Note: the PDK is modified. The flow below ran on ASAP7 with modified .lib files, in which the cells' delays, pin capacitances and power were randomly rescaled. The results are therefore not those of the original ASAP7. The other PDK files (.lef, .gds, wire RC) are unchanged.

## src/rtl/mmu_pkg.sv

```systemverilog
// Shared AHB-style transfer/burst encodings and helpers for the MMU bus masters
// and the arbiter that shares the MMU-side bus between them.
package mmu_pkg;

   typedef logic [1:0] htrans_t;
   typedef logic [2:0] hburst_t;

   localparam htrans_t TRANSFER_IDLE   = 2'b00;
   localparam htrans_t TRANSFER_BUSY   = 2'b01;
   localparam htrans_t TRANSFER_NONSEQ = 2'b10;
   localparam htrans_t TRANSFER_SEQ    = 2'b11;

   localparam hburst_t BURST_SINGLE = 3'b000;
   localparam hburst_t BURST_INCR   = 3'b001;
   localparam hburst_t BURST_WRAP4  = 3'b010;
   localparam hburst_t BURST_INCR4  = 3'b011;
   localparam hburst_t BURST_WRAP8  = 3'b100;
   localparam hburst_t BURST_INCR8  = 3'b101;
   localparam hburst_t BURST_WRAP16 = 3'b110;
   localparam hburst_t BURST_INCR16 = 3'b111;

   // Beat count of a fixed-length burst; undefined-length INCR reports 0.
   function automatic logic [4:0] burst_beats(hburst_t burst);
      case (burst)
         BURST_SINGLE:               return 5'd1;
         BURST_WRAP4,  BURST_INCR4:  return 5'd4;
         BURST_WRAP8,  BURST_INCR8:  return 5'd8;
         BURST_WRAP16, BURST_INCR16: return 5'd16;
         default:                    return 5'd0;
      endcase
   endfunction

endpackage

```

## src/rtl/mmu_rr_picker.sv

```systemverilog
// Combinational round-robin picker: first set request at or after 'start',
// wrapping, so the entry just below 'start' is considered last.
module mmu_rr_picker #(
   parameter int N     = 4,
   parameter int IDX_W = $clog2(N)
) (
   input  logic [N-1:0]     req,
   input  logic [IDX_W-1:0] start,
   output logic             valid,
   output logic [IDX_W-1:0] winner
);

   // NOTE: every output gets a default before the loop so no latch is inferred.
   always_comb begin
      valid  = 1'b0;
      winner = start;
      // Scan farthest-first so the closest requester overwrites earlier hits.
      for (int i = N - 1; i >= 0; i--) begin
         if (req[(int'(start) + i) % N]) begin
            valid  = 1'b1;
            winner = IDX_W'((int'(start) + i) % N);
         end
      end
   end

endmodule

```

## src/rtl/mmu_bus_arbiter.sv

```systemverilog
// Burst-aware round-robin arbiter for the MMU-side bus; re-arbitrates only at
// burst boundaries and tracks address-phase and data-phase ownership.
module mmu_bus_arbiter
   import mmu_pkg::*;
#(
   parameter int NUM_MASTERS    = 4,
   parameter int DEFAULT_MASTER = 0,
   localparam int IDX_W         = $clog2(NUM_MASTERS)
) (
   input  logic                     clk,
   input  logic                     rst_n,
   input  logic [NUM_MASTERS-1:0]   req_i,
   input  logic [2*NUM_MASTERS-1:0] htrans_i,
   input  logic [3*NUM_MASTERS-1:0] hburst_i,
   input  logic                     hready_i,
   output logic [NUM_MASTERS-1:0]   grant_o,
   output logic [IDX_W-1:0]         addr_owner_o,
   output logic [IDX_W-1:0]         data_owner_o,
   output logic [4:0]               beats_left_o
);

   localparam logic [IDX_W-1:0] DEFAULT_IDX = IDX_W'(DEFAULT_MASTER);
   localparam logic [IDX_W-1:0] LAST_IDX    = IDX_W'(NUM_MASTERS - 1);

   logic [NUM_MASTERS-1:0] grant_q, grant_d;
   logic [IDX_W-1:0]       addr_owner_q, addr_owner_d;
   logic [IDX_W-1:0]       data_owner_q;
   logic [4:0]             beats_q, beats_d;

   htrans_t          owner_trans;
   hburst_t          owner_burst;
   logic             owner_req;
   logic             active;
   logic             boundary;
   logic [IDX_W-1:0] search_start;
   logic             pick_valid;
   logic [IDX_W-1:0] pick_idx;

   assign owner_trans = htrans_i[2*int'(addr_owner_q) +: 2];
   assign owner_burst = hburst_i[3*int'(addr_owner_q) +: 3];
   assign owner_req   = req_i[addr_owner_q];
   assign active      = (owner_trans == TRANSFER_NONSEQ) || (owner_trans == TRANSFER_SEQ);
   assign search_start = (addr_owner_q == LAST_IDX) ? '0 : addr_owner_q + 1'b1;

   mmu_rr_picker #(
      .N     (NUM_MASTERS),
      .IDX_W (IDX_W)
   ) u_picker (
      .req    (req_i),
      .start  (search_start),
      .valid  (pick_valid),
      .winner (pick_idx)
   );

   always_comb begin
      boundary = 1'b0;
      beats_d  = beats_q;
      case (owner_trans)
         TRANSFER_IDLE: begin
            boundary = 1'b1;
            beats_d  = '0;
         end
         TRANSFER_NONSEQ: begin
            boundary = (owner_burst == BURST_SINGLE);
            beats_d  = (burst_beats(owner_burst) == '0) ? '0 : burst_beats(owner_burst) - 1'b1;
         end
         TRANSFER_SEQ: begin
            // A stray SEQ past the end of a fixed burst still ends it.
            boundary = (beats_q == 5'd1) ||
                       ((beats_q == '0) && (owner_burst != BURST_INCR));
            beats_d  = (beats_q == '0) ? '0 : beats_q - 1'b1;
         end
         default: ;
      endcase
      if (active && (owner_burst == BURST_INCR) && !owner_req)
         boundary = 1'b1;

      addr_owner_d = addr_owner_q;
      if (boundary)
         addr_owner_d = pick_valid ? pick_idx : DEFAULT_IDX;
      grant_d               = '0;
      grant_d[addr_owner_d] = 1'b1;
   end

   // NOTE: state registers use non-blocking assignments so every flop samples
   // the pre-edge values regardless of statement order.
   always_ff @(posedge clk or negedge rst_n) begin
      if (!rst_n) begin
         grant_q      <= NUM_MASTERS'(1) << DEFAULT_MASTER;
         addr_owner_q <= DEFAULT_IDX;
         data_owner_q <= DEFAULT_IDX;
         beats_q      <= '0;
      end else if (hready_i) begin
         grant_q      <= grant_d;
         addr_owner_q <= addr_owner_d;
         beats_q      <= beats_d;
         if (active)
            data_owner_q <= addr_owner_q;
      end
   end

   assign grant_o      = grant_q;
   assign addr_owner_o = addr_owner_q;
   assign data_owner_o = data_owner_q;
   assign beats_left_o = beats_q;

endmodule
```

## config.mk

```make
export PLATFORM = asap7
export DESIGN_NAME = mmu_bus_arbiter
export DESIGN_NICKNAME = d
export VERILOG_FILES = /design/src/rtl/mmu_pkg.sv /design/src/rtl/mmu_rr_picker.sv /design/src/rtl/mmu_bus_arbiter.sv
export SDC_FILE = /design/constraint.sdc
export NUM_CORES = 1
export LEC_CHECK = 0
export BUFFER_PORTS_ARGS = -buffer_cell BUFx2_ASAP7_75t_R
export CAP_MARGIN = 20
export CELL_PAD_IN_SITES_DETAIL_PLACEMENT = 1
export CELL_PAD_IN_SITES_GLOBAL_PLACEMENT = 2
export CORE_AREA = 1 1 9.5 9.7
export CORNER = WC
export CTS_CLUSTER_SIZE = 16
export DETAILED_ROUTE_END_ITERATION = 10
export DIE_AREA = 0 0 10.5 10.7
export GPL_ROUTABILITY_DRIVEN = 1
export PLACE_DENSITY_LB_ADDON = 0.15
export SETUP_SLACK_MARGIN = 10.0
export SKIP_LAST_GASP = 1
export SLEW_MARGIN = 15
export SYNTH_ARGS = -nofsm -noshare
export SYNTH_HDL_FRONTEND = slang
export SYNTH_SLANG_ARGS = --single-unit
export WC_NLDM_LIB_FILES = /design/modified/asap7sc7p5t_AO_RVT_SS_nldm_211120.lib /design/modified/asap7sc7p5t_INVBUF_RVT_SS_nldm_220122.lib /design/modified/asap7sc7p5t_OA_RVT_SS_nldm_211120.lib /design/modified/asap7sc7p5t_SIMPLE_RVT_SS_nldm_211120.lib /design/modified/asap7sc7p5t_SEQ_RVT_SS_nldm_220123.lib
```

## constraint.sdc

```tcl
# times in ps, capacitances in fF
create_clock -name clk -period 565 [get_ports clk]
set_input_delay 84.75 -clock clk [delete_from_list [all_inputs] [get_ports clk]]
set_output_delay 84.75 -clock clk [all_outputs]
set_load 2 [all_outputs]
```

## asap7_excerpts/config.mk

```make
# From asap7/config.mk (excerpt)
# The design's config.mk overrides what is set with ?=.
export DONT_USE_CELLS          = *x1p*_ASAP7* *xp*_ASAP7*
export DONT_USE_CELLS          += SDF* ICG*
export IO_PLACER_H             ?= M4
export IO_PLACER_V             ?= M5
export MIN_ROUTING_LAYER       ?= M2
export MIN_CLK_ROUTING_LAYER   ?= M4
export MAX_ROUTING_LAYER       ?= M7
```

## asap7_excerpts/tech.lef

```lef
# From asap7/lef/asap7_tech_1x_201209.lef (excerpt)
LAYER M1
  TYPE ROUTING ;
  DIRECTION VERTICAL ;
  PITCH 0.036 ;
  WIDTH 0.018 ;
END M1
LAYER M2
  TYPE ROUTING ;
  DIRECTION HORIZONTAL ;
  WIDTH 0.018 ;
  PITCH 0.045 0.036 ;
END M2
LAYER M3
  TYPE ROUTING ;
  DIRECTION VERTICAL ;
  PITCH 0.036 ;
  WIDTH 0.018 ;
END M3
LAYER M4
  TYPE ROUTING ;
  DIRECTION HORIZONTAL ;
  PITCH 0.048 ;
  WIDTH 0.024 ;
END M4
LAYER M5
  TYPE ROUTING ;
  DIRECTION VERTICAL ;
  PITCH 0.048 ;
  WIDTH 0.024 ;
END M5
LAYER M6
  TYPE ROUTING ;
  DIRECTION HORIZONTAL ;
  PITCH 0.064 ;
  WIDTH 0.032 ;
END M6
LAYER M7
  TYPE ROUTING ;
  DIRECTION VERTICAL ;
  PITCH 0.064 ;
  WIDTH 0.032 ;
  TYPE ROUTING ;
  DIRECTION VERTICAL ;
END M7
# From asap7/lef/asap7sc7p5t_28_R_1x_220121a.lef (excerpt)
SITE asap7sc7p5t
  CLASS CORE ;
  SIZE 0.054 BY 0.270 ;
END asap7sc7p5t
```

## asap7_excerpts/setRC.tcl

```tcl
# From asap7/setRC.tcl (excerpt)
# Resistance in kohm and capacitance in fF, per um of wire. Final timing uses extracted values instead.
set_layer_rc -layer M2 -resistance 4.62311E-02 -capacitance 1.84542E-01
set_layer_rc -layer M3 -resistance 3.63251E-02 -capacitance 1.53955E-01
set_layer_rc -layer M4 -resistance 2.03083E-02 -capacitance 1.89434E-01
set_layer_rc -layer M5 -resistance 1.93005E-02 -capacitance 1.71593E-01
set_layer_rc -layer M6 -resistance 1.18619E-02 -capacitance 1.76146E-01
set_layer_rc -layer M7 -resistance 1.25311E-02 -capacitance 1.47030E-01
set_wire_rc -signal -resistance 3.23151E-02 -capacitance 1.73323E-01
set_wire_rc -clock -resistance 5.13971E-02 -capacitance 1.44549E-01
```

## asap7_excerpts/modified/cells.lib

```liberty
/* Modified .lib (not the original ASAP7 values) */
/* An excerpt, not the whole library; the values are the modified ones that the flow read. It holds,
   for a selection of cell families, the type with the most total area after synthesis of the first
   run. Some cells of the worst setup path after synthesis of the first run are included. Delay
   tables are given for some arcs of that path, cut to the rows and columns near its slews and
   loads. Of an arc's conditions, only those that set its delay on the path are kept. Further tables
   are examples, with their first few index points only. Units and nominal conditions, the same in
   each file, are given once. Other cells, attributes and tables are omitted. */
/* /design/modified/asap7sc7p5t_AO_RVT_SS_nldm_211120.lib (modified) */
library (asap7sc7p5t_AO_RVT_SS_nldm_211120) {
  delay_model : table_lookup;
  capacitive_load_unit (1,ff);
  leakage_power_unit : "1pW";
  time_unit : "1ps";
  voltage_unit : "1V";
  nom_voltage : 0.63;
  lu_table_template (delay_template_7x7_x1) {
    variable_1 : input_net_transition;
    variable_2 : total_output_net_capacitance;
  }
  power_lut_template (power_template_7x7_x1) {
    variable_1 : input_transition_time;
    variable_2 : total_output_net_capacitance;
  }
  cell (AO211x2_ASAP7_75t_R) {
    area : 0.23328;
    leakage_power () {
      value : 2664.62;
    }
    pin (Y) {
      direction : output;
      function : "(A1 * A2) + (B) + (C)";
      timing () {
        related_pin : "A1";
        timing_sense : positive_unate;
        timing_type : combinational;
        cell_rise (delay_template_7x7_x1) {
          index_1 ("20, 40, 80");
          index_2 ("1.44, 2.88");
          values ( \
            "41.5238, 47.4518", \
            "48.132, 53.9576", \
            "59.9087, 65.8832" \
          );
        }
      }
      internal_power () {
        related_pin : "C";
        when : "(!A1 * !A2 * !B)";
        rise_power (power_template_7x7_x1) {
          index_1 ("5, 10");
          index_2 ("1.44, 2.88");
          values ( \
            "0.0920925, 0.096303", \
            "0.0889912, 0.0932618" \
          );
        }
      }
    }
    pin (A1) {
      direction : input;
      capacitance : 0.725448;
      rise_capacitance : 0.717655;
      fall_capacitance : 0.725448;
    }
    pin (A2) {
      direction : input;
      capacitance : 0.682821;
      rise_capacitance : 0.678942;
      fall_capacitance : 0.682821;
    }
    pin (B) {
      direction : input;
      capacitance : 0.660482;
      rise_capacitance : 0.653181;
      fall_capacitance : 0.660482;
    }
    pin (C) {
      direction : input;
      capacitance : 0.694647;
      rise_capacitance : 0.694647;
      fall_capacitance : 0.692869;
    }
  }
}
/* /design/modified/asap7sc7p5t_INVBUF_RVT_SS_nldm_220122.lib (modified) */
library (asap7sc7p5t_INVBUF_RVT_SS_nldm_211120) {
  lu_table_template (delay_template_7x7_x1) {
    variable_1 : input_net_transition;
    variable_2 : total_output_net_capacitance;
  }
  cell (BUFx6f_ASAP7_75t_R) {
    area : 0.1458;
    leakage_power () {
      value : 6280.06;
    }
    pin (Y) {
      direction : output;
      function : "A";
      timing () {
        related_pin : "A";
        timing_sense : positive_unate;
        timing_type : combinational;
        cell_rise (delay_template_7x7_x1) {
          index_1 ("10, 20, 40, 80");
          index_2 ("2.88, 5.76, 11.52");
          values ( \
            "21.7623, 25.4991, 31.9635", \
            "25.3076, 28.9511, 35.4148", \
            "31.6989, 35.3193, 41.8761", \
            "40.7043, 44.5133, 51.1632" \
          );
        }
      }
    }
    pin (A) {
      direction : input;
      capacitance : 1.11924;
      rise_capacitance : 1.11924;
      fall_capacitance : 1.11802;
    }
  }
  cell (INVx1_ASAP7_75t_R) {
    area : 0.04374;
    leakage_power () {
      value : 1166.81;
    }
    pin (Y) {
      direction : output;
      function : "!A";
    }
    pin (A) {
      direction : input;
      capacitance : 0.711882;
      rise_capacitance : 0.711882;
      fall_capacitance : 0.711078;
    }
  }
  cell (INVx2_ASAP7_75t_R) {
    area : 0.05832;
    pin (Y) {
      direction : output;
      function : "!A";
      timing () {
        related_pin : "A";
        timing_sense : negative_unate;
        timing_type : combinational;
        cell_rise (delay_template_7x7_x1) {
          index_1 ("80, 160");
          index_2 ("1.44, 2.88");
          values ( \
            "34.0704, 47.0486", \
            "44.5971, 62.2607" \
          );
        }
      }
    }
    pin (A) {
      direction : input;
      capacitance : 1.36451;
      rise_capacitance : 1.36451;
      fall_capacitance : 1.36241;
    }
  }
}
/* /design/modified/asap7sc7p5t_OA_RVT_SS_nldm_211120.lib (modified) */
library (asap7sc7p5t_OA_RVT_SS_nldm_211120) {
  lu_table_template (delay_template_7x7_x1) {
    variable_1 : input_net_transition;
    variable_2 : total_output_net_capacitance;
  }
  cell (OA21x2_ASAP7_75t_R) {
    area : 0.10206;
    pin (Y) {
      direction : output;
      function : "(A1 * B) + (A2 * B)";
      timing () {
        related_pin : "B";
        timing_sense : positive_unate;
        timing_type : combinational;
        when : "(A1 * !A2)";
        cell_rise (delay_template_7x7_x1) {
          index_1 ("20, 40, 80");
          index_2 ("2.88, 5.76");
          values ( \
            "32.0048, 39.9092", \
            "35.8628, 43.7658", \
            "42.4326, 50.4814" \
          );
        }
      }
    }
    pin (A1) {
      direction : input;
      capacitance : 0.446314;
      rise_capacitance : 0.442248;
      fall_capacitance : 0.446314;
    }
    pin (A2) {
      direction : input;
      capacitance : 0.472344;
      rise_capacitance : 0.472344;
      fall_capacitance : 0.471666;
    }
    pin (B) {
      direction : input;
      capacitance : 0.462499;
      rise_capacitance : 0.462499;
      fall_capacitance : 0.457226;
    }
  }
  cell (OAI21x1_ASAP7_75t_R) {
    area : 0.11664;
    leakage_power () {
      value : 2176.5;
    }
    pin (Y) {
      direction : output;
      function : "(!A1 * !A2) + (!B)";
    }
    pin (A1) {
      direction : input;
      capacitance : 0.894569;
      rise_capacitance : 0.894569;
      fall_capacitance : 0.886078;
    }
    pin (A2) {
      direction : input;
      capacitance : 0.760699;
      rise_capacitance : 0.760699;
      fall_capacitance : 0.759074;
    }
    pin (B) {
      direction : input;
      capacitance : 1.01578;
      rise_capacitance : 1.01498;
      fall_capacitance : 1.01578;
    }
  }
}
/* /design/modified/asap7sc7p5t_SIMPLE_RVT_SS_nldm_211120.lib (modified) */
library (asap7sc7p5t_SIMPLE_RVT_SS_nldm_211120) {
  lu_table_template (delay_template_7x7_x1) {
    variable_1 : input_net_transition;
    variable_2 : total_output_net_capacitance;
  }
  power_lut_template (power_template_7x7_x1) {
    variable_1 : input_transition_time;
    variable_2 : total_output_net_capacitance;
  }
  cell (AND2x2_ASAP7_75t_R) {
    area : 0.08748;
    leakage_power () {
      value : 4020.06;
    }
    pin (Y) {
      direction : output;
      function : "(A * B)";
      timing () {
        related_pin : "A";
        timing_sense : positive_unate;
        timing_type : combinational;
        cell_rise (delay_template_7x7_x1) {
          index_1 ("5, 10");
          index_2 ("1.44, 2.88");
          values ( \
            "23.5152, 28.2303", \
            "24.7002, 29.413" \
          );
        }
      }
    }
    pin (A) {
      direction : input;
      capacitance : 0.416171;
      rise_capacitance : 0.416171;
      fall_capacitance : 0.406553;
    }
    pin (B) {
      direction : input;
      capacitance : 0.456061;
      rise_capacitance : 0.455596;
      fall_capacitance : 0.456061;
    }
  }
  cell (NAND2x1_ASAP7_75t_R) {
    area : 0.08748;
    leakage_power () {
      value : 1540.05;
    }
    pin (Y) {
      direction : output;
      function : "(!A) + (!B)";
      internal_power () {
        related_pin : "B";
        rise_power (power_template_7x7_x1) {
          index_1 ("5, 10");
          index_2 ("0.72, 1.44, 2.88");
          values ( \
            "0.215219, 0.221951, 0.226848", \
            "0.20638, 0.214809, 0.220647" \
          );
        }
      }
    }
    pin (A) {
      direction : input;
      capacitance : 0.897152;
      rise_capacitance : 0.897152;
      fall_capacitance : 0.865647;
    }
    pin (B) {
      direction : input;
      capacitance : 0.896711;
      rise_capacitance : 0.896621;
      fall_capacitance : 0.896711;
    }
  }
  cell (NAND3x1_ASAP7_75t_R) {
    area : 0.16038;
    pin (Y) {
      direction : output;
      function : "(!A) + (!B) + (!C)";
      timing () {
        related_pin : "C";
        timing_sense : negative_unate;
        timing_type : combinational;
        cell_rise (delay_template_7x7_x1) {
          index_1 ("20, 40");
          index_2 ("0.72, 1.44, 2.88");
          values ( \
            "31.1112, 37.1492, 48.5876", \
            "40.0574, 46.0942, 57.6552" \
          );
        }
      }
    }
    pin (A) {
      direction : input;
      capacitance : 1.16914;
      rise_capacitance : 1.16807;
      fall_capacitance : 1.16914;
    }
    pin (B) {
      direction : input;
      capacitance : 1.13598;
      rise_capacitance : 1.13598;
      fall_capacitance : 1.09344;
    }
    pin (C) {
      direction : input;
      capacitance : 1.0857;
      rise_capacitance : 1.0857;
      fall_capacitance : 1.03483;
    }
  }
  cell (NOR2x1_ASAP7_75t_R) {
    area : 0.08748;
    leakage_power () {
      value : 1460.73;
    }
    pin (Y) {
      direction : output;
      function : "(!A * !B)";
    }
    pin (A) {
      direction : input;
      capacitance : 1.18466;
      rise_capacitance : 1.1505;
      fall_capacitance : 1.18466;
    }
    pin (B) {
      direction : input;
      capacitance : 1.20412;
      rise_capacitance : 1.20412;
      fall_capacitance : 1.20195;
    }
  }
  cell (NOR3x1_ASAP7_75t_R) {
    area : 0.16038;
    pin (Y) {
      direction : output;
      function : "(!A * !B * !C)";
      timing () {
        related_pin : "B";
        timing_sense : negative_unate;
        timing_type : combinational;
        cell_fall (delay_template_7x7_x1) {
          index_1 ("20, 40, 80");
          index_2 ("0.72, 1.44");
          values ( \
            "15.6814, 18.6103", \
            "21.0612, 24.4867", \
            "28.875, 33.6422" \
          );
        }
      }
    }
    pin (A) {
      direction : input;
      capacitance : 1.55818;
      rise_capacitance : 1.55818;
      fall_capacitance : 1.55226;
    }
    pin (B) {
      direction : input;
      capacitance : 1.51042;
      rise_capacitance : 1.46514;
      fall_capacitance : 1.51042;
    }
    pin (C) {
      direction : input;
      capacitance : 1.45357;
      rise_capacitance : 1.39942;
      fall_capacitance : 1.45357;
    }
  }
  cell (OR4x1_ASAP7_75t_R) {
    area : 0.10206;
    leakage_power () {
      value : 1931.62;
    }
    pin (Y) {
      direction : output;
      function : "(A) + (B) + (C) + (D)";
      timing () {
        related_pin : "A";
        timing_sense : positive_unate;
        timing_type : combinational;
        cell_rise (delay_template_7x7_x1) {
          index_1 ("5, 10, 20");
          index_2 ("0.72, 1.44");
          values ( \
            "16.8199, 21.0777", \
            "18.455, 22.7135", \
            "21.54, 25.8074" \
          );
        }
      }
    }
    pin (A) {
      direction : input;
      capacitance : 0.603847;
      rise_capacitance : 0.603847;
      fall_capacitance : 0.600775;
    }
    pin (B) {
      direction : input;
      capacitance : 0.555769;
      rise_capacitance : 0.548794;
      fall_capacitance : 0.555769;
    }
    pin (C) {
      direction : input;
      capacitance : 0.55138;
      rise_capacitance : 0.542762;
      fall_capacitance : 0.55138;
    }
    pin (D) {
      direction : input;
      capacitance : 0.572191;
      rise_capacitance : 0.561667;
      fall_capacitance : 0.572191;
    }
  }
  cell (TIEHIx1_ASAP7_75t_R) {
    area : 0.04374;
    leakage_power () {
      value : 1.32037;
    }
    pin (H) {
      direction : output;
      function : "1";
    }
  }
}
/* /design/modified/asap7sc7p5t_SEQ_RVT_SS_nldm_220123.lib (modified) */
library (asap7sc7p5t_SEQ_RVT_SS_nldm_220123) {
  lu_table_template (delay_template_7x7) {
    variable_1 : input_net_transition;
    variable_2 : total_output_net_capacitance;
  }
  power_lut_template (passive_power_template_7x1) {
    variable_1 : input_transition_time;
  }
  cell (DFFASRHQNx1_ASAP7_75t_R) {
    area : 0.37908;
    leakage_power () {
      value : 7087.77;
    }
    pin (QN) {
      direction : output;
      function : "IQN";
      timing () {
        related_pin : "CLK";
        timing_sense : non_unate;
        timing_type : rising_edge;
        cell_fall (delay_template_7x7) {
          index_1 ("5, 10");
          index_2 ("1.44, 2.88, 5.76, 11.52");
          values ( \
            "109.432, 126.751, 151.822, 191.674", \
            "111.693, 129.015, 154.069, 193.965" \
          );
        }
      }
    }
    pin (CLK) {
      direction : input;
      capacitance : 0.551157;
      rise_capacitance : 0.551157;
      fall_capacitance : 0.550413;
      internal_power () {
        when : "(!D * !RESETN * !SETN * !QN)";
        rise_power (passive_power_template_7x1) {
          index_1 ("5, 10, 20");
          values ( \
            "0.229249, 0.227552, 0.224862" \
          );
        }
      }
    }
    pin (D) {
      direction : input;
      capacitance : 0.67032;
      rise_capacitance : 0.67032;
      fall_capacitance : 0.66255;
    }
    pin (RESETN) {
      direction : input;
      capacitance : 0.894112;
      rise_capacitance : 0.894112;
      fall_capacitance : 0.890354;
    }
    pin (SETN) {
      direction : input;
      capacitance : 1.30354;
      rise_capacitance : 1.30354;
      fall_capacitance : 1.30289;
    }
    ff (IQN,IQNN) {
      clear : "!SETN";
      clocked_on : "CLK";
      next_state : "!D";
      preset : "!RESETN";
    }
  }
}
```

The following results are with the modified .lib, not the original.
# Cells and area after synthesis of the first run, for the excerpt's cell types
# lib_cell n total_area_um2
set synth_cells_by_type {}
lappend synth_cells_by_type {DFFASRHQNx1 13 4.928}
lappend synth_cells_by_type {AO211x2 6 1.400}
lappend synth_cells_by_type {NAND2x1 12 1.050}
lappend synth_cells_by_type {INVx1 23 1.006}
lappend synth_cells_by_type {OAI21x1 8 0.933}
lappend synth_cells_by_type {OA21x2 9 0.919}
lappend synth_cells_by_type {AND2x2 8 0.700}
lappend synth_cells_by_type {BUFx6f 4 0.583}
lappend synth_cells_by_type {NOR2x1 4 0.350}
lappend synth_cells_by_type {OR4x1 3 0.306}
lappend synth_cells_by_type {NAND3x1 1 0.160}
lappend synth_cells_by_type {NOR3x1 1 0.160}
lappend synth_cells_by_type {INVx2 2 0.117}
lappend synth_cells_by_type {TIEHIx1 1 0.044}
lappend synth_cells_by_type {{other types (14)} 39 4.257}
lappend synth_cells_by_type {{all cells} 134 16.913}

# Slew, load and delay along the worst setup path after synthesis of the first run
# OpenSTA, ideal clock, no wires.
dict set report synth_launch {
  path_type {flip-flop to flip-flop}
  launch_clk_at_ps 0.0
}
# lib_cell arc edge_in_out input_slew_ps fanout output_load_fF arc_delay_ps
set synth_arcs {}
lappend synth_arcs {DFFASRHQNx1 {CLK -> QN} {rise -> fall} 0.0 4 3.93 133.7}
lappend synth_arcs {INVx2 {A -> Y} {fall -> rise} 85.3 3 2.55 45.1}
lappend synth_arcs {BUFx6f {A -> Y} {rise -> rise} 55.1 10 8.10 41.5}
lappend synth_arcs {AO211x2 {A1 -> Y} {rise -> rise} 25.7 2 1.24 42.6}
lappend synth_arcs {AO22x1 {B2 -> Y} {rise -> rise} 18.8 3 2.35 44.2}
lappend synth_arcs {NOR3x1 {B -> Y} {rise -> fall} 40.1 1 0.40 19.6}
lappend synth_arcs {OA222x2 {B2 -> Y} {fall -> fall} 24.6 5 3.61 46.3}
lappend synth_arcs {NAND3x1 {C -> Y} {fall -> rise} 25.2 1 0.46 31.3}
lappend synth_arcs {OA21x2 {B -> Y} {rise -> rise} 34.1 5 3.46 36.3}
lappend synth_arcs {OA211x2 {B -> Y} {rise -> rise} 25.7 1 1.12 33.5}
lappend synth_arcs {BUFx6f {A -> Y} {rise -> rise} 16.9 1 0.67 21.4}
dict set report synth_path_end {
  arrival_ps 495.3
  required_ps 525.4
  path_slack_ps 30.1
}

The following results are with the modified .lib, not the original.
==> results of run 1 <==
power by group:
group | switching [mW] | leakage [nW] | total [mW] | internal (mW)
Clock | 0.00892 | 4.31 | 0.0137 | 0.00479
Combinational | 0.0738 | 198 | 0.139 | 0.0648
Sequential | 0.00704 | 51.7 | 0.0421 | 0.0351
Total | 0.0898 | 254 | 0.195 | 0.105
per-stage QoR:
| stage | instances | area, sq um |
|---|---|---|
| after floorplan | 146 | 17.4 |
| after global placement | 243 | 21.6 |
| after detailed placement | 243 | 21.6 |
| after CTS | 247 | 21.8 |
| after global routing | 247 | 21.8 |
| final | 247 | 21.8 |
area by class of cell:
type,instances,area (sq um)
Clock buffer,3,0.219
Clock inverter,1,0.0583
Fill cell,425,48.7
Inverter,25,1.12
Multi-Input combinational cell,87,9.93
Sequential cell,13,4.93
Tap cell,62,1.81
Tie cell,13,0.569
Timing Repair Buffer,43,3.21
final timing paths:
| check | startpoint | endpoint | slack, ps | cells after the start |
|---|---|---|---|---|
| hold reg to reg | grant_o[3]$_DFFE_PN0P_ | grant_o[3]$_DFFE_PN0P_ | 96 | 1 |
| setup reg to reg | addr_owner_o[1]$_DFFE_PN0P_ | grant_o[0]$_DFFE_PN1P_ | 29 | 9 |
| hold / removal | rst_n | beats_left_o[3]$_DFFE_PN0P_ | 11 | 1 |
| setup / recovery | addr_owner_o[1]$_DFFE_PN0P_ | grant_o[0]$_DFFE_PN1P_ | 29 | 9 |
| min in group clk | hready_i | addr_owner_o[1]$_DFFE_PN0P_ | 45 | 2 |
| max in group asynchronous | rst_n | grant_o[0]$_DFFE_PN1P_ | 476 | 1 |
cells by family (layout without fill, tap and decap cells):
kind of cell / count (synthesis) / count (layout)
buffers and inverters: 33 / 72
other: 1 / 13
AO/OA/AOI/OAI: 52 / 52
AND/OR/NAND/NOR: 35 / 35
flip-flops: 13 / 13
cells in the final DEF (no fill, tap or decap), types with 2 or more instances in the layout:
cell and count:
NAND2x1 12, AND3x1 2, OA21x2 9, OAI22x1 3, BUFx2 45, OA211x2 7, OR2x2 2, AND2x2 8
INVx1 23, OR4x1 3, AO32x1 2, OAI21x1 8, AO21x1 10, AO22x1 3, OR3x1 2, DFFASRHQNx1 13
AO211x2 6, INVx2 3, TIEHIx1 13, NOR2x1 4
worst max-delay path: cells and delay by family (launching register included):
family | cells | cell delay, ps
flip-flops | 1 | 143
buffers and inverters | 1 | 53
AO/OA/AOI/OAI | 4 | 164
AND/OR/NAND/NOR | 4 | 143
sequential cells by signal (all words and copies together) (netlist names):
signal,count
beats_left_o,5
grant_o,4
addr_owner_o,2
data_owner_o,2
routing by layer:
metal	track usage [%]	vias up	wire, microns
M1	-	551	-
M2	9.53	735	153
M3	9.35	78	193
M4	1.69	23	36
M5	2.07	0	24
M6	0	0	0
M7	0	-	0
==> results.txt, run 1 <==
Std-Cell Rows -> 31
Static Leak -> 254 nW
RSZ-0062 raised after global routing -> false
Outcome -> finished, final reports clean
Clock Latency Late Sink -> 64 ps
Overall Power -> 0.195 mW
Maxcap violations -> 0
Die height -> 10.7 microns
Sinks on Clock Net -> 13
First-pass GRT wire length -> 660 microns
Share of cells above drive strength 1 -> 44.3%
P per Cell Area -> 8910 mW/mm^2
P&R area growth vs syn -> 29.1%
Place WS -> 33.1 ps
Vias in the first global route -> 1433
CTS buffer count -> 3
Port Buf Inserts -> 39
Combinational family with the most area after synthesis -> compound AO/OA/AOI/OAI gates
Period minus WS final -> 536 ps
Area share of xor/xnor cells in the synthesized design -> 0%
Seq cells post-synth -> 13
Vias -> 1387
VDD IR-drop max -> 1.31 mV
Die Wd -> 10.5 microns
Area of the core -> 70.5 sq um
Total Routing Usage GR -> 4.64%
# IOs -> 40
DRC violations left -> 0
Distinct cells, synth -> 28
Peak Freq -> 1870 MHz
Adder and majority gate portion of the synthesized area -> 0%
Initial Util -> 24.0%
Required time of the worst setup path -> 602 ps
Worst slew pin tran -> 112 ps
Largest area contributor in the netlist -> DFFASRHQNx1
Synth area leaders -> DFFASRHQNx1 (29%), AO211x2 (8.3%), NAND2x1 (6.2%), INVx1 (5.9%), OAI21x1 (5.5%)
Crit Path Category -> flop to flop
Setup WS post-layout -> 29.1 ps
CP max FO -> 20
Rel. slew slack -> 64.9%
Post-CTS sizing -> 0
Critical-path top delay cell -> DFFASRHQNx1
Element type at the critical path end -> flop
Synth async-reset ratio -> 100%
Root buf cell -> BUFx2
Final HPWL DP -> 349 microns
Commonest cells post-synth -> INVx1 (23), DFFASRHQNx1 (13), NAND2x1 (12)
Hold/Removal Path Class -> input port to async pin
Cells along the critical path -> BUFx6f -> NAND2x1 -> OA211x2 -> OR2x2 -> OR4x1 -> OA222x2 -> NAND3x1 -> OA21x2 -> OA211x2
Predominant post-synthesis flop cell -> DFFASRHQNx1
Setup TNS -> 0 ps
Setup violations, final -> 0
Worst clock skew -> 6.13 ps
GPL Wtd Cong -> 0.492
DR vias/cell -> 5.62
Initial DRC Count -> 25
Remaining antenna violation count after routing -> 0
GR Overflow Total -> 0
# hold bufs at CTS -> 0
Final Hold Vio Count -> 0
Max incr delay on CP -> 143 ps
Clock-pin slew on the worst setup and hold paths -> 47 ps
Final Util -> 31.0%
Crit share post-route -> 94.8%
Largest net degree at the start of global routing -> 21
Syn Area/Cell -> 0.126 sq um
Fin Hold WS -> 10.6 ps
Max-slew violations -> 0
Nets -> 213
WL final -> 407 microns
First-pass detailed-route iteration total -> 3
Post-CTS Setup Inserts -> 0
YS warnings -> 1
CTS tree -> done
Compound-Gate Fraction of Synth Area -> 39.5%
Die ar. -> 112 sq um
CP Launch Type -> flop
Share of the synthesized area in the top cell type -> 29.1%
H-tree depth -> 1
Top-count cell post-synth -> INVx1
Wirelength per Cell -> 1.65 microns
CTS Buffer Depth -> 2
Mapped Area -> 16.9 sq um
Seq/Total Area, Yosys -> 29.1%
Diodes inserted -> 0
Most used cell, CP -> OA211x2
Post-synthesis simple-gate area fraction -> 19.2%
Cell count after synthesis -> 134
Arr. time, crit path -> 573 ps
No activity file was read; power rests on OpenSTA's default activity.
==> inputs of run 2 (changes only) <==
- clock period: 565 -> 620 ps (I/O delays scaled with it)
The following results are with the modified .lib, not the original.
==> run 2 against run 1 <==
  * Clock skew hardly changed
  * Critical path type unchanged
  * Highest routed layer unchanged
  * Die area stayed put
  * Global-route usage is 0.059 points lower
==> results.txt, run 2 (same netlist as run 1, synthesis figures left out) <==
DRC violations left -> 0
Overall Power -> 0.175 mW
CP bufs+invs -> 1
Element type at the critical path end -> flop
Die ar. -> 112 sq um
Cell internal pwr -> 0.0935 mW
Port Buf Inserts -> 39
Switching power total -> 0.0813 mW
GR Overflow Total -> 0
P&R area growth vs syn -> 27.9%
Setup violations, final -> 0
Initial Util -> 24.0%
First-pass GRT wire length -> 654 microns
CP max FO -> 12
Reg power frac -> 22.2%
Largest register FFs -> 5
CTS Buffer Depth -> 2
CTS tree -> done
Most frequent cells in the layout -> BUFx2 (43), INVx1 (23), DFFASRHQNx1 (13), TIEHIx1 (13), NAND2x1 (12)
Commonest non-fill, non-tap cell in the layout -> BUFx2
WL final -> 407 microns
Sinks on Clock Net -> 13
Arr. time, crit path -> 600 ps
Peak Freq -> 1790 MHz
Period minus WS final -> 560 ps
Critical-path top delay cell -> DFFASRHQNx1
Post-CTS sizing -> 0
Worst Reg-to-Reg Cells -> 8
Worst R2R Setup Slack -> 60 ps
Setup TNS -> 0 ps
Final Util -> 30.7%
Outcome -> finished, final reports clean
Total Routing Usage GR -> 4.59%
Static Leak -> 250 nW
H-tree depth -> 1
Required time of the worst setup path -> 660 ps
Max incr delay on CP -> 147 ps
Share of cells above drive strength 1 -> 43.7%
Crit Path Category -> flop to flop
Wirelength per Cell -> 1.66 microns
DR vias/cell -> 5.56
Final HPWL DP -> 343 microns
VDD IR-drop max -> 1.23 mV
Area of the core -> 70.5 sq um
Largest net degree at the start of global routing -> 21
Std-Cell Rows -> 31
RSZ-0062 raised after global routing -> false
P per Cell Area -> 8090 mW/mm^2
Clock Latency Late Sink -> 64 ps
CP top delay family -> compound AO/OA/AOI/OAI gates
Remaining antenna violation count after routing -> 0
Worst slew pin tran -> 123 ps
Multi-input gate area -> 9.93 sq um
Crit share post-route -> 90.3%
Hold/Removal Path Class -> input port to async pin
Clock-pin slew on the worst setup and hold paths -> 48 ps
GPL Wtd Cong -> 0.512
Clock network power share -> 7.2%
Die Wd -> 10.5 microns
Die height -> 10.7 microns
# IOs -> 40
Worst clock skew -> 6.15 ps
RR Startpoint -> addr_owner_o[1]$_DFFE_PN0P_
CTS buffer count -> 3
Root buf cell -> BUFx2
# hold bufs at CTS -> 0
Max-slew violations -> 0
Comb pwr share -> 70.6%
Diodes inserted -> 0
Nets -> 211
Cells along the critical path -> INVx2 -> AO211x2 -> AO22x1 -> NOR3x1 -> OA222x2 -> NAND3x1 -> OA21x2 -> OA211x2
Rel. slew slack -> 61.7%
First-pass detailed-route iteration total -> 2
FF-to-FF End -> grant_o[0]$_DFFE_PN1P_
Reg area -> 4.93 sq um
CP Launch Point -> addr_owner_o[1]$_DFFE_PN0P_
CP Launch Type -> flop
Final Hold Vio Count -> 0
Switch share -> 46.5%
Vias -> 1363
# fillers -> 428
Post-CTS Setup Inserts -> 0
Vias in the first global route -> 1445
Maxcap violations -> 0
Initial DRC Count -> 14
## run 2: cell types whose count changed in the layout (fill, tap and decap cells not counted), sizes merged
cell  previous run  this run
BUF             46        44
## run 2: worst max path at each step
stage,depth (start not counted),end
6_report,8,grant_o[0]$_DFFE_PN1P_
5_1_grt,8,grant_o[0]$_DFFE_PN1P_
4_1_cts,8,grant_o[0]$_DFFE_PN1P_
3_5_place_dp,8,grant_o[0]$_DFFE_PN1P_
3_3_place_gp,8,grant_o[1]$_DFFE_PN0P_
2_1_floorplan,10,grant_o[0]$_DFFE_PN1P_
## run 2: area by class of cell
cell class	instances	share of cell area [%]
multi-input combinational	87	45.9
sequential	13	22.8
timing repair buffer	41	13.9
tap	62	8.36
inverter	25	5.19
tie	13	2.63
clock buffer	3	1.01
clock inverter	1	0.270
## run 2: layer usage
layer  vias to the layer above  track usage, %  share of wire (%)  wire length (microns)
M1                         547               -                  -                      -
M2                         739            9.19                 39                    157
M3                          54            9.44                 48                    197
M4                          23            1.55                6.6                     27
M5                           0            2.14                6.1                     25
M6                           0               0                  0                      0
M7                           -               0                  0                      0
## run 2: power by group through the flow
| stage | logic (mW) | clock network [mW] | registers, mW |
|---|---|---|---|
| floorplan | 0.114 | 0 | 0.0382 |
| global placement | 0.124 | 0 | 0.0395 |
| detailed placement | 0.125 | 0 | 0.0396 |
| CTS | 0.125 | 0.0130 | 0.0390 |
| global route | 0.131 | 0.0136 | 0.0396 |
| finish | 0.124 | 0.0126 | 0.0389 |
## run 2: through the flow
step | setup WS [ps] | hold WS (ps) | area (sq um) | cells
floorplan | 85.1 | 40.7 | 17.4 | 146
global placement | 70.7 | 95.5 | 21.4 | 241
detailed placement | 67.1 | 96.1 | 21.4 | 241
CTS | 63.4 | 19.4 | 21.6 | 245
global route | 44.3 | 16.7 | 21.6 | 245
finish | 60.3 | 17.5 | 21.6 | 245
==> inputs of run 3 (changes only) <==
- PLACE_DENSITY: default -> 0.73
- PLACE_DENSITY_LB_ADDON: 0.15 -> default
The following results are with the modified .lib, not the original.
==> run 3 against run 2 <==
  * Clock skew decreased by 1.1 ps
  * Hold slack improved by 5.4 ps
  * Utilization is 0.17 points higher
  * Via count is the same
  * Sequential share of layout area fell by 0.12 points
  * Die area is the same
  * Final area rose by 0.54%
  * Sequential cell count unchanged
  * Wire length shrank 7.1%
  * Clock-buffer cell count rose by 1
  * Power grew 0.26%
  * Clock power increased by 12%
  * Largest cell class unchanged
  * Highest routed layer unchanged
==> results.txt, run 3 (same netlist as run 1, synthesis figures left out) <==
Largest net degree at the start of global routing -> 14
Setup TNS -> 0 ps
DR vias/cell -> 5.54
Die Wd -> 10.5 microns
Clock Latency Late Sink -> 61 ps
P per Cell Area -> 8070 mW/mm^2
Area of the core -> 70.5 sq um
WL M2 -> 150 microns
Worst slew pin tran -> 114 ps
Maxcap violations -> 0
Crit Path Category -> flop to flop
First-pass detailed-route iteration total -> 3
H-tree depth -> 1
Required time of the worst setup path -> 653 ps
Sinks on Clock Net -> 13
Wirelength per Cell -> 1.54 microns
GR Overflow Total -> 0
RSZ-0062 raised after global routing -> false
CP Launch Type -> flop
Port Buf Inserts -> 39
# IOs -> 40
M3 WL post-DR -> 174 microns
RR Startpoint -> addr_owner_o[1]$_DFFE_PN0P_
Static Leak -> 252 nW
Max-slew violations -> 0
CP max FO -> 12
Final Hold Vio Count -> 0
Element type at the critical path end -> flop
Root buf cell -> BUFx2
Vias in the first global route -> 1429
Period minus WS final -> 541 ps
Share of cells above drive strength 1 -> 44.0%
Most frequent cells in the layout -> BUFx2 (45), INVx1 (23), DFFASRHQNx1 (13), TIEHIx1 (13), NAND2x1 (12)
Initial DRC Count -> 20
M4 WL -> 36 microns
Post-CTS sizing -> 0
Placed Area -> 21.4 sq um
Die ar. -> 112 sq um
Clock-pin slew on the worst setup and hold paths -> 41 ps
First-pass GRT wire length -> 637 microns
Setup violations, final -> 0
GPL Wtd Cong -> 0.519
Diodes inserted -> 0
Outcome -> finished, final reports clean
Initial Util -> 24.0%
Commonest non-fill, non-tap cell in the layout -> BUFx2
Peak Freq -> 1850 MHz
Vias -> 1363
# hold bufs at CTS -> 0
Arr. time, crit path -> 574 ps
Crit share post-route -> 87.2%
CTS buffer count -> 3
CTS tree -> done
CTS Buffer Depth -> 2
Rel. slew slack -> 64.4%
Largest register FFs -> 5
Nets -> 212
Hold/Removal Path Class -> input port to async pin
DRC violations left -> 0
Final Util -> 30.9%
Post-CTS Setup Inserts -> 0
P&R area growth vs syn -> 28.6%
Final HPWL DP -> 325 microns
Total Routing Usage GR -> 4.39%
Finished layout cell area -> 21.8 sq um
Die height -> 10.7 microns
Std-Cell Rows -> 31
VDD IR-drop max -> 1.52 mV
CP Launch Point -> addr_owner_o[1]$_DFFE_PN0P_
WL final -> 378 microns
Worst clock skew -> 5.04 ps
Remaining antenna violation count after routing -> 0
run 3: layout make-up:
cell class              instances  area, sq um
repair buffers                 42         3.06
well taps                      62         1.81
tie cells                      13        0.569
multi-input cells              87         9.93
fillers                       453         48.8
clock buffers                   4        0.335
flip-flops and latches         13         4.93
inverters                      25         1.12
run 3: through the flow:
stage / instances / hold WS, ps / setup slack [ps] / total power [mW]
final: 246 / 22.9 / 79.1 / 0.176
after global routing: 246 / 21.7 / 59.9 / 0.185
after CTS: 246 / 22.7 / 77.7 / 0.177
after detailed placement: 242 / 94.2 / 80.9 / 0.163
after global placement: 242 / 97.2 / 86.8 / 0.163
after floorplan: 146 / 40.7 / 85.1 / 0.152
run 3: power by group:
part,total [mW],switching (mW),internal (mW)
combinational,0.123,0.0655,0.0574
clock,0.0141,0.00705,0.00700
sequential,0.0384,0.00635,0.0320
total,0.176,0.0789,0.0964
run 3: path summary, 6_finish.rpt:
| check | endpoint | slack (ps) | depth (start not counted) |
|---|---|---|---|
| setup / recovery | grant_o[1]$_DFFE_PN0P_ | 79 | 8 |
| hold / removal | beats_left_o[1]$_DFFE_PN0P_ | 23 | 1 |
| setup reg to reg | grant_o[1]$_DFFE_PN0P_ | 79 | 8 |
| hold reg to reg | grant_o[3]$_DFFE_PN0P_ | 93 | 1 |
| max in group asynchronous | grant_o[0]$_DFFE_PN1P_ | 521 | 1 |
| min in group clk | addr_owner_o[1]$_DFFE_PN0P_ | 57 | 2 |
run 3: per-layer routing:
| layer | vias to the layer above | global-route usage (%) | part of all wire (%) |
|---|---|---|---|
| M7 | - | 0 | 0 |
| M2 | 733 | 9.12 | 40 |
| M1 | 549 | - | - |
| M4 | 23 | 2.74 | 9.5 |
| M6 | 0 | 0 | 0 |
| M3 | 58 | 8.48 | 46 |
| M5 | 0 | 1.07 | 4.2 |
run 3: critical path, stage by stage (launching register included):
cell and delay (ps):
DFFASRHQNx1 139, INVx2 80, AO211x2 67, AO22x1 50, NOR3x1 21, OA222x2 48, NAND3x1 34, OA21x2 39
OA211x2 33
